## config.mk

```make
export PLATFORM = asap7
export DESIGN_NAME = divu_serial
export DESIGN_NICKNAME = d
export VERILOG_FILES = /design/src/rtl/mips_pkg.sv /design/src/rtl/fsubtractor.sv /design/src/rtl/divu_serial.sv
export SDC_FILE = /design/constraint.sdc
export NUM_CORES = 1
export LEC_CHECK = 0
export BUFFER_PORTS_ARGS = -buffer_cell BUFx2_ASAP7_75t_R
export CAP_MARGIN = 0
export CORE_ASPECT_RATIO = 1.1
export CORE_MARGIN = 1
export CORE_UTILIZATION = 43
export CORNER = WC
export CTS_CLUSTER_DIAMETER = 8
export DETAILED_ROUTE_END_ITERATION = 7
export REMOVE_ABC_BUFFERS = 1
export SLEW_MARGIN = 25
export SYNTH_ARGS = -nofsm -noshare
export SYNTH_HDL_FRONTEND = slang
export SYNTH_SLANG_ARGS = --single-unit
```

## constraint.sdc

```tcl
# times in ps, capacitances in fF
create_clock -name clk -period 3000 [get_ports clk]
set_input_delay 600 -clock clk [delete_from_list [all_inputs] [get_ports clk]]
set_output_delay 600 -clock clk [all_outputs]
set_load 2 [all_outputs]
```

## src/rtl/mips_pkg.sv

```systemverilog
// +--------------------------------------------------------------------+
// | mips_pkg - shared divider state encoding, widths and /0 results     |
// | Revision: 1.0                                                       |
// +--------------------------------------------------------------------+
`default_nettype none

package mips_pkg;

  localparam int DIVU_WIDTH = 32;

  typedef enum logic [1:0] {
    DIV_IDLE = 2'd0,
    DIV_RUN  = 2'd1,
    DIV_DONE = 2'd2
  } div_state_e;

  // Divide by zero: quotient is replicated from this bit, remainder is the dividend.
  localparam logic DIVZ_QUOT_BIT = 1'b1;

endpackage : mips_pkg

`default_nettype wire

```

## src/rtl/fsubtractor.sv

```systemverilog
// +--------------------------------------------------------------------+
// | fsubtractor - 1-bit full subtractor, {bout,diff} = inp1-inp2-bin    |
// | Revision: 1.0                                                       |
// +--------------------------------------------------------------------+
`default_nettype none

module fsubtractor (
  output logic diff,
  output logic bout,
  input  logic inp1,
  input  logic inp2,
  input  logic bin
);

  assign diff = inp1 ^ inp2 ^ bin;
  assign bout = (~inp1 & (inp2 | bin)) | (inp2 & bin);

endmodule : fsubtractor

`default_nettype wire

```

## src/rtl/divu_serial.sv

```systemverilog
// +--------------------------------------------------------------------+
// | divu_serial - restoring unsigned divider, one quotient bit / clock  |
// | Revision: 1.0                                                       |
// +--------------------------------------------------------------------+
`default_nettype none

module divu_serial
  import mips_pkg::*;
#(
  parameter int WIDTH = DIVU_WIDTH
) (
  input  logic             clk,
  input  logic             rst_n,
  input  logic             start,
  input  logic [WIDTH-1:0] dividend,
  input  logic [WIDTH-1:0] divisor,
  output logic             busy,
  output logic             done,
  output logic [WIDTH-1:0] quotient,
  output logic [WIDTH-1:0] remainder,
  output logic             div_by_zero
);

  localparam int CW = $clog2(WIDTH);

  div_state_e       state_q, state_d;
  logic [CW-1:0]    count_q, count_d;
  logic [WIDTH-1:0] q_q, q_d;
  logic [WIDTH-1:0] r_q, r_d;
  logic [WIDTH-1:0] d_q, d_d;
  logic [WIDTH-1:0] quot_q, quot_d;
  logic [WIDTH-1:0] rem_q, rem_d;
  logic             dbz_q, dbz_d;

  logic [WIDTH-1:0] step_t;
  logic [WIDTH-1:0] step_diff;
  logic [WIDTH:0]   step_borrow;
  logic             step_take;
  logic             step_last;

  assign step_t         = {r_q[WIDTH-2:0], q_q[WIDTH-1]};
  assign step_borrow[0] = 1'b0;

  for (genvar i = 0; i < WIDTH; i++) begin : g_sub
    fsubtractor u_fsub (
      .diff (step_diff[i]),
      .bout (step_borrow[i+1]),
      .inp1 (step_t[i]),
      .inp2 (d_q[i]),
      .bin  (step_borrow[i])
    );
  end

  // The bit shifted out of R makes the partial remainder exceed D, so it forces the subtract.
  assign step_take = r_q[WIDTH-1] | ~step_borrow[WIDTH];
  assign step_last = (count_q == CW'(WIDTH - 1));

  always_comb begin
    state_d = state_q;
    count_d = count_q;
    q_d     = q_q;
    r_d     = r_q;
    d_d     = d_q;
    quot_d  = quot_q;
    rem_d   = rem_q;
    dbz_d   = dbz_q;
    case (state_q)
      DIV_RUN: begin
        q_d     = {q_q[WIDTH-2:0], step_take};
        r_d     = step_take ? step_diff : step_t;
        count_d = count_q + CW'(1);
        if (step_last) begin
          state_d = DIV_DONE;
          count_d = '0;
          quot_d  = q_d;
          rem_d   = r_d;
        end
      end
      default: begin
        state_d = DIV_IDLE;
        if (start) begin
          dbz_d = (divisor == '0);
          if (divisor == '0) begin
            state_d = DIV_DONE;
            quot_d  = {WIDTH{DIVZ_QUOT_BIT}};
            rem_d   = dividend;
          end else begin
            state_d = DIV_RUN;
            q_d     = dividend;
            r_d     = '0;
            d_d     = divisor;
            count_d = '0;
          end
        end
      end
    endcase
  end

  always_ff @(posedge clk or negedge rst_n) begin
    if (!rst_n) begin
      state_q <= DIV_IDLE;
      count_q <= '0;
      q_q     <= '0;
      r_q     <= '0;
      d_q     <= '0;
      quot_q  <= '0;
      rem_q   <= '0;
      dbz_q   <= 1'b0;
    end else begin
      state_q <= state_d;
      count_q <= count_d;
      q_q     <= q_d;
      r_q     <= r_d;
      d_q     <= d_d;
      quot_q  <= quot_d;
      rem_q   <= rem_d;
      dbz_q   <= dbz_d;
    end
  end

  assign busy        = (state_q == DIV_RUN);
  assign done        = (state_q == DIV_DONE);
  assign quotient    = quot_q;
  assign remainder   = rem_q;
  assign div_by_zero = dbz_q;

endmodule : divu_serial

`default_nettype wire

```

=== Word level (Yosys, flattened, before mapping) ===
Index checks and enable logic that the tools add are counted.

* Flip-flop bits (word level): 168
* Input port bits: 67
* Logic and storage cells: 268

* Add/subtract/negate cells: 1
* Equality and inequality tests: 5
* Multiplexer cells: 23
* Bitwise operators: 224
* Reduce and logical (&&, ||, !) cells: 7

{| class="wikitable"
|+ Operators by type and width
! cell !! count
|-
| $mux 32 || 15
|-
| $and 1x1->1 || 63
|-
| $or 1x1->1 || 63
|-
| $xor 1x1->1 || 63
|-
| $not 1->1 || 35
|-
| $logic_not 32->1 || 1
|-
| $mux 5 || 4
|-
| $mux 2 || 4
|-
| $reduce_and 3->1 || 2
|-
| $add 5x1->5 const B || 1
|-
| $eq 5x5->1 const B || 1
|-
| $reduce_and 2->1 || 2
|-
| $reduce_bool 2->1 || 2
|-
| $eq 2x1->1 const B || 1
|-
| $eq 2x2->1 const B || 1
|-
| $ne 2x1->1 const B || 1
|-
| $ne 2x2->1 const B || 1
|}

=== Depth between registers and ports, before layout ===
Gate-level depths: netlist of the first run.

* Word-level depth: 100
* Depth in mapped cells: 67

=== By module ===
A second synthesis of the first run with hierarchy kept.

* Cells, all modules: 972
* Area, all modules: 135.536 um2

{| class="wikitable"
|+ By module, submodules not included
! module !! times used !! cells an instance !! area an instance (um2)
|-
| divu_serial || 1 || 876 || 124.338
|-
| fsubtractor || 32 || 3 || 0.350
|}

=== Least setup slack after synthesis of the first run ===
Ideal clock, no wire load.

* Kind: register to register
* Start point: reg d_q[0]
* End point: reg rem_q[31] (netlist: remainder[31])
* Library setup time: 36.2 ps
* Arrival: 2149.1 ps
* Required time: 2963.8 ps
* Slack: 814.6 ps
* Stages on the path, launching flop included: 68
* Period minus slack after synthesis: 2185.4 ps
* Cell sequence: DFFASRHQNx1 INVx1 AND2x2 FAx1 INVx1 FAx1 INVx1 FAx1 INVx1 FAx1 INVx1 FAx1 INVx1 FAx1 INVx1 FAx1 INVx1 FAx1 [... 32 more ...] INVx1 FAx1 INVx1 FAx1 INVx1 FAx1 INVx1 FAx1 INVx1 FAx1 INVx1 FAx1 INVx1 MAJx2 BUFx2 AO21x1 OA211x2 AOI21x1

* Longest elaborated chain between the ends: 99

{| class="wikitable"
|+ RTL lines
! what !! RTL line !! text
|-
| from (decl) || divu_serial.sv:30 || <nowiki>logic [WIDTH-1:0] d_q, d_d;</nowiki>
|-
| from (signal assigned) || divu_serial.sv:105 || <nowiki>d_q <= '0;</nowiki>
|-
| from (signal assigned) || divu_serial.sv:114 || <nowiki>d_q <= d_d;</nowiki>
|-
| $and 1x1->1 * || fsubtractor.sv:16 || <nowiki>assign bout = (~inp1 & (inp2 | bin)) | (inp2 & bin);</nowiki>
|-
| $or 1x1->1 || fsubtractor.sv:16 ||
|-
| $and 1x1->1 || fsubtractor.sv:16 ||
|-
| $or 1x1->1 * || fsubtractor.sv:16 ||
|-
| $or 1x1->1 || fsubtractor.sv:16 ||
|-
| $and 1x1->1 || fsubtractor.sv:16 ||
|-
| $or 1x1->1 * || fsubtractor.sv:16 ||
|-
| $or 1x1->1 || fsubtractor.sv:16 ||
|-
| [... 83 more ...] || n/a ||
|-
| $or 1x1->1 || fsubtractor.sv:16 ||
|-
| $and 1x1->1 || fsubtractor.sv:16 ||
|-
| $or 1x1->1 || fsubtractor.sv:16 ||
|-
| $not 1->1 || divu_serial.sv:55 || <nowiki>assign step_take = r_q[WIDTH-1] | ~step_borrow[WIDTH];</nowiki>
|-
| $or 1x1->1 || divu_serial.sv:55 ||
|-
| $mux 32 * || divu_serial.sv:70 || <nowiki>r_d = step_take ? step_diff : step_t;</nowiki>
|-
| $mux 32 * || divu_serial.sv:72 || <nowiki>if (step_last) begin</nowiki>
|-
| $mux 32 * || divu_serial.sv:67 || <nowiki>case (state_q)</nowiki>
|-
| to (signal assigned) || divu_serial.sv:116 || <nowiki>rem_q <= rem_d;</nowiki>
|-
| to (decl) || divu_serial.sv:32 || <nowiki>logic [WIDTH-1:0] rem_q, rem_d;</nowiki>
|}

Mark *: on every way between the ends. The rest lies on a longest branch, timed or not. The select of a mux whose other input is x is not followed.
A chain may end at the register's enable or synchronous reset.

=== Worst setup path after layout of the first run ===
* Start point: reg d_q[0]
* End point: reg rem_q[6] (netlist: remainder[6])

* Longest elaborated chain between the ends: 99

{| class="wikitable"
|+ RTL lines
! what !! RTL line
|-
| $and 1x1->1 * || fsubtractor.sv:16
|-
| $or 1x1->1 || fsubtractor.sv:16
|-
| $and 1x1->1 || fsubtractor.sv:16
|-
| $or 1x1->1 * || fsubtractor.sv:16
|-
| $or 1x1->1 || fsubtractor.sv:16
|-
| $and 1x1->1 || fsubtractor.sv:16
|-
| $or 1x1->1 * || fsubtractor.sv:16
|-
| $or 1x1->1 || fsubtractor.sv:16
|-
| [... 82 more ...] || n/a
|-
| $or 1x1->1 (2 in series) || fsubtractor.sv:16
|-
| $and 1x1->1 || fsubtractor.sv:16
|-
| $or 1x1->1 || fsubtractor.sv:16
|-
| $not 1->1 || divu_serial.sv:55
|-
| $or 1x1->1 || divu_serial.sv:55
|-
| $mux 32 * || divu_serial.sv:70
|-
| $mux 32 * || divu_serial.sv:72
|-
| $mux 32 * || divu_serial.sv:67
|}

Marks and branches as above.

==> results.py, run 1 <==
metrics = {
    "global_routing": {
        "grt.overflow.total": 0,
        "grt_pass1_vias": 8213,
        "grt_max_degree": 94,
        "grt_pass1_wl_um": 4460,
        "grt_util_all_layers": 0.0926,
    },
    "yosys": {
        "yosysTopAreaCell": "DFFASRHQNx1",
        "ys_seq_area_frac": 0.478,
        "synth.cell_area_sq_um": 133,
        "synth_top_area_share": 0.478,
        "synth_cell_types": 32,
        "syn_area_per_cell_sq_um": 0.149,
        "yosysWarnings": 1,
        "synth.area.top_cells": "DFFASRHQNx1 48%, OA21x2 7.4%, INVx1 6.4%",
        "synthCells": 891,
        "ys_ff_latch": 168,
    },
    "timing": {
        "slew_headroom": 0.297,
        "finalCritPeriodShare": 0.773,
        "rsz0062_at_grt": "false",
        "fmax_mhz": 431,
        "skew_ps": 10.2,
        "tightest_slew_ps": 225,
        "hold_viol": 0,
        "final.setup.tns_ps": 0,
        "holdWs_ps": 105,
        "setup_viol": 0,
        "finalCriticalPeriod_ps": 2319,
        "drv_slew": 0,
        "finalWorstSetupSlack_ps": 681,
    },
    "status": {
        "outcome": "completed",
    },
    "setup_path": {
        "cp_slowest_stage_delay_ps": 121,
        "r2r_start": "d_q[0]$_DFFE_PN0P_",
        "crit_start": "d_q[0]$_DFFE_PN0P_",
        "endpoint": "remainder[6]$_DFFE_PN0P_",
        "cp_slowest_cell": "MAJx2",
        "cp.arrival_ps": 2412,
        "rr_endpoint": "remainder[6]$_DFFE_PN0P_",
        "path_class": "register to register",
        "critical_path_required_ps": 3093,
        "path_max_fanout": 32,
        "reg2reg_depth": 65,
        "ff2ff_setup_slack_ps": 681,
        "end_kind": "register",
        "crit_path_start_kind": "register",
    },
    "floorplan": {
        "io_pins": 134,
        "start_util": 0.433,
        "die-area_sq_um": 384,
        "die_height_um": 20.5,
        "die_w_um": 18.8,
        "core_area_sq_um": 307,
        "row_count": 68,
    },
    "pwr": {
        "p_leak_nw": 1400,
        "clock_power_share": 0.119,
        "switching_share": 0.372,
        "p_per_area_nw_per_um2": 2330,
        "switching_power_uw": 137,
        "ir_drop_v": 0.000662,
        "power_uw": 367,
        "internal_power_uw": 229,
        "p_seq_frac": 0.299,
        "combPwrFrac": 0.582,
    },
    "hold_path": {
        "hp-class": "register to register",
    },
    "clock_tree": {
        "clk_pin_slew_ps": 26,
        "cts-root-buf": "BUFx4",
        "post-cts-setup-buffer-count": 0,
        "cts_sinks": 168,
        "cts_buffers": 17,
        "htree_levels": 4,
        "post_cts_resized": 0,
        "tritoncts": "built",
        "clk_latency_ps": 129,
        "cts_hold_buf": 0,
        "max-clock-path-buffers": 2,
    },
    "routing": {
        "viasPerCell": 6.96,
        "drt-initial-drc-count": 257,
        "ant_nets": 0,
        "remaining_drc_errors": 0,
        "wl_um": 2880,
        "dr_total_vias": 9164,
        "drtPass1Iterations": 4,
        "wl_per_cell_um": 2.19,
    },
    "job": {
        "maxCapViolCount": 0,
    },
    "placement": {
        "gp_congestion": 0.551,
        "dp_hpwl_um": 2040,
        "port_buffers": 133,
        "post-place-ws_ps": 680,
    },
    "finish": {
        "fin_util": 0.513,
        "synthToLayoutAreaGrowth_pct": 18.3,
        "nets": 1266,
        "n_antenna_cell": 0,
        "drive_gt1_frac": 0.332,
        "fillers": 1646,
    },
}
-- synthesized netlist by cell type --
cell type,number
AND2x2,34
NOR2x1,1
FAx1,30
AOI22x1,1
INVx1,195
OA211x2,2
NAND2x2,1
AND3x1,67
BUFx6f,3
AOI211x1,1
OR4x1,5
AOI21x1,2
AND2x4,1
AO221x1,2
NAND2x1,4
OAI21x1,6
DFFASRHQNx1,168
AO21x1,70
INVx3,1
OR3x1,35
TIEHIx1,1
BUFx3,6
MAJx2,2
OR5x1,6
OR2x2,2
NAND3x1,31
XNOR2x2,1
OA21x2,97
OA222x2,31
BUFx2,52
BUFx12f,3
OA31x2,30
-- sequential cells by signal (all words and copies together) (netlist names) --
| register | flops |
|---|---|
| div_by_zero | 1 |
| quotient | 32 |
| count_q | 5 |
| d_q | 32 |
| q_q | 32 |
| remainder | 32 |
| state_q | 2 |
| r_q | 32 |
-- layout make-up --
class                   instances  area [sq um]  share of cell area
clock buffers                  22          4.17              0.0265
flip-flops and latches        168          63.7               0.404
clock inverters                 9         0.802             0.00509
repair buffers                156          13.6              0.0866
multi-input cells             462          55.3               0.351
tie cells                     168          7.35              0.0466
inverters                     196          8.63              0.0548
well taps                     136          3.97              0.0252
-- cell usage in the layout (no fill, tap or decap), types with 2 or more instances in the layout --
| master | n |
|---|---|
| OR4x1 | 5 |
| OA211x2 | 2 |
| OA31x2 | 30 |
| DFFASRHQNx1 | 168 |
| BUFx10 | 18 |
| TIEHIx1 | 168 |
| BUFx16f | 2 |
| OR3x1 | 35 |
| BUFx2 | 141 |
| BUFx3 | 2 |
| OR5x1 | 6 |
| OAI21x1 | 6 |
| INVx4 | 3 |
| BUFx6f | 5 |
| BUFx12f | 2 |
| NAND2x1 | 4 |
| AND2x2 | 34 |
| INVx2 | 2 |
| AO21x1 | 69 |
| BUFx24 | 2 |
| BUFx8 | 4 |
| INVx3 | 4 |
| INVx1 | 193 |
| OR2x2 | 2 |
| INVx5 | 2 |
| NAND3x1 | 31 |
| MAJx2 | 2 |
| AOI21x1 | 2 |
| OA21x2 | 97 |
| AND3x1 | 67 |
| AO221x1 | 2 |
| OA222x2 | 31 |
| FAx1 | 30 |
-- power by group through the flow --
stage / Combinational (mW) / Clock [mW] / Sequential [mW]
after floorplan: 0.177 / 0 / 0.110
after global placement: 0.211 / 0 / 0.111
after detailed placement: 0.212 / 0 / 0.111
after CTS: 0.213 / 0.0442 / 0.110
after global routing: 0.225 / 0.0458 / 0.111
final: 0.213 / 0.0437 / 0.110
-- worst min-delay path by stage --
stage,from,end,slack [ps],cells after the start
2_1_floorplan,count_q[0]$_DFFE_PN0P_,count_q[0]$_DFFE_PN0P_,100,1
3_3_place_gp,count_q[0]$_DFFE_PN0P_,count_q[0]$_DFFE_PN0P_,104,1
3_5_place_dp,quotient[7]$_DFFE_PN0P_,quotient[7]$_DFFE_PN0P_,106,2
4_1_cts,count_q[0]$_DFFE_PN0P_,count_q[0]$_DFFE_PN0P_,106,1
5_1_grt,count_q[0]$_DFFE_PN0P_,count_q[0]$_DFFE_PN0P_,109,1
6_report,count_q[0]$_DFFE_PN0P_,count_q[0]$_DFFE_PN0P_,105,1
-- routing by layer --
| layer | vias to the layer above | GRT usage | routed length [um] |
|---|---|---|---|
| M1 | 3290 | - | - |
| M2 | 5243 | 0.234 | 1170 |
| M3 | 535 | 0.175 | 1360 |
| M4 | 96 | 0.0228 | 246 |
| M5 | 0 | 0.0250 | 107 |
| M6 | 0 | 0 | 0 |
| M7 | - | 0 | 0 |
-- critical path: cells and delay by family (launching register included) --
| kind | cells | cell delay [ps] |
|---|---|---|
| adder cells (fa/ha/maj) | 31 | 1160 |
| buffers and inverters | 30 | 840 |
| AO/OA/AOI/OAI | 3 | 143 |
| flip-flops | 1 | 88 |
| AND/OR/NAND/NOR | 1 | 37 |
-- cell families (layout without fill, tap and decap cells) --
kind of cell	count (synthesis)	in the layout	synth area share
other	1	168	0.000328
buffers and inverters	260	383	0.106
XOR/XNOR	1	1	0.00120
adder cells (fa/ha/maj)	32	32	0.0479
flip-flops	168	168	0.478
AO/OA/AOI/OAI	242	242	0.224
AND/OR/NAND/NOR	187	187	0.143
-- per-stage QoR --
step / cell area [sq um] / std cells
final: 158 / 1317
after global placement: 150 / 1274
after CTS: 155 / 1307
after global routing: 158 / 1317
after floorplan: 135 / 994
after detailed placement: 150 / 1276
Power figures use the tool's default switching activity.
==> inputs of run 2 (changes only) <==
- PLACE_DENSITY: unset -> 0.66
- clock period: 3000 -> 2100 ps (I/O delays scaled with it)
==> run 2 against run 1 <==
Compared with the run above:
- the run now ends with setup timing unresolved
- critical path depth up 2
- register-to-register slack worse by 840 ps
- first-iteration DRC count down 7.0%
- non-clock buffer count increased by 15
- critical path type unchanged
==> results.py, run 2 (same netlist as run 1, synthesis figures left out) <==
metrics = {
    "floorplan": {
        "row_count": 68,
        "die_height_um": 20.5,
        "start_util": 0.433,
        "die-area_sq_um": 384,
        "die_w_um": 18.8,
        "io_pins": 134,
        "core_area_sq_um": 307,
    },
    "global_routing": {
        "grt_pass1_vias": 8449,
        "grt.overflow.total": 0,
        "grt_util_all_layers": 0.0936,
        "grt_pass1_wl_um": 4500,
        "grt_max_degree": 98,
    },
    "routing": {
        "wl_per_cell_um": 2.17,
        "dr_total_vias": 9265,
        "viasPerCell": 6.95,
        "wl_m4_um": 291,
        "m2Wirelength_um": 1130,
        "drt-initial-drc-count": 239,
        "ant_nets": 0,
        "m3_length_um": 1370,
        "drtPass1Iterations": 4,
        "wl_um": 2890,
        "remaining_drc_errors": 0,
    },
    "setup_path": {
        "end_kind": "register",
        "cp_slowest_cell": "DFFASRHQNx1",
        "cp.arrival_ps": 2373,
        "crit_start": "d_q[0]$_DFFE_PN0P_",
        "rr_endpoint": "r_q[11]$_DFFE_PN0P_",
        "reg2reg_depth": 67,
        "crit_path_start_kind": "register",
        "r2r_start": "d_q[0]$_DFFE_PN0P_",
        "cp_slowest_stage_delay_ps": 89,
        "path_max_fanout": 11,
        "cp_top_family": "adder cells",
        "ff2ff_setup_slack_ps": -157,
        "critical_path_required_ps": 2216,
        "crit_buf_inv": 32,
        "path_common_cell": "INVx1",
        "path_class": "register to register",
    },
    "clock_tree": {
        "tritoncts": "built",
        "cts_buffers": 17,
        "clk_pin_slew_ps": 28,
        "max-clock-path-buffers": 2,
        "clk_latency_ps": 132,
        "cts_sinks": 168,
        "cts-root-buf": "BUFx4",
        "htree_levels": 4,
    },
    "placement": {
        "dp_hpwl_um": 2050,
        "place_inst": 1289,
        "port_buffers": 133,
        "gp_congestion": 0.577,
    },
    "finish": {
        "fin_util": 0.518,
        "layout_common_cells": "193 x INVx1, 168 x DFFASRHQNx1, 168 x TIEHIx1, 146 x BUFx2, 97 x OA21x2",
        "n_antenna_cell": 0,
        "synthToLayoutAreaGrowth_pct": 19.6,
        "drive_gt1_frac": 0.341,
        "final_common_cell": "INVx1",
        "nets": 1281,
        "fin_cells": 1333,
    },
    "timing": {
        "slew_headroom": 0.315,
        "finalWorstSetupSlack_ps": -157,
        "holdWs_ps": 103,
        "setup_viol": 66,
        "skew_ps": 11.1,
        "hold_viol": 0,
        "drv_slew": 0,
        "tightest_slew_ps": 219,
        "finalCriticalPeriod_ps": 2257,
        "finalCritPeriodShare": 1.07,
        "fmax_mhz": 443,
        "rsz0062_at_grt": "true",
    },
    "pwr": {
        "p_per_area_nw_per_um2": 3340,
        "ir_drop_v": 0.000998,
        "p_leak_nw": 1430,
    },
    "status": {
        "outcome": "finished with violations",
        "violations": "setup timing",
    },
    "hold_path": {
        "worstHoldPathCells": 1,
        "hold_end": "count_q[0]$_DFFE_PN0P_",
        "min_from": "count_q[0]$_DFFE_PN0P_",
        "hp-class": "register to register",
    },
    "job": {
        "maxCapViolCount": 0,
    },
}
==> run 2: changes by cell type in the layout (fill, tap and decap cells not counted), moves of 2 or more <==
cell,before,now
BUFx2,141,146
CKINVDCx5p33,0,2
BUFx3,2,9
BUFx24,2,0
BUFx6f,5,7
BUFx8,4,1
INVx6,1,3
==> run 2: worst max-delay path by stage <==
stage / depth (start not counted) / end / slack (ps)
after floorplan: 65 / remainder[10]$_DFFE_PN0P_ / -93
after CTS: 66 / remainder[21]$_DFFE_PN0P_ / -174
final: 67 / r_q[11]$_DFFE_PN0P_ / -157
after global routing: 66 / remainder[7]$_DFFE_PN0P_ / -286
after detailed placement: 65 / remainder[8]$_DFFE_PN0P_ / -161
after global placement: 65 / remainder[8]$_DFFE_PN0P_ / -153
==> run 2: per-stage QoR <==
| stage | TNS, ps | total power [mW] | setup WS, ps | cell area (sq um) |
|---|---|---|---|---|
| after floorplan | -5666 | 0.409 | -93.0 | 135 |
| after global placement | -9532 | 0.462 | -153 | 151 |
| after detailed placement | -10120 | 0.465 | -161 | 151 |
| after CTS | -11036 | 0.530 | -174 | 157 |
| after global routing | -18273 | 0.554 | -286 | 159 |
| final | -9779 | 0.533 | -157 | 159 |
==> run 2: power by group <==
part	switching, mW	internal (mW)
Clock	0.0313	0.0314
Sequential	0.0222	0.134
Combinational	0.145	0.167
==> run 2: layout make-up <==
type	instances	area, sq um
tap	136	3.97
tie	168	7.35
multi-input combinational	462	55.3
clock inverter	13	1.98
clock buffer	19	3.65
fill	1625	148
timing repair buffer	171	14.7
inverter	196	8.63
sequential	168	63.7
==> run 2: repair_timing <==
item	in CTS	in global routing
hold buffers	0	0
setup buffers	3	0
gates cloned	1	0
endpoints found under the setup margin	66	66
pin swaps	4	3
resized for setup	3	0
hold endpoints to repair	0	0
==> run 2: metal layers <==
layer  global-route usage  vias to the layer above  share of wire
M7                      0                        -              0
M3                  0.181                      602           0.48
M5                 0.0247                        0          0.032
M1                      -                     3321              -
M4                 0.0256                       94           0.10
M6                      0                        0              0
M2                  0.230                     5248           0.39
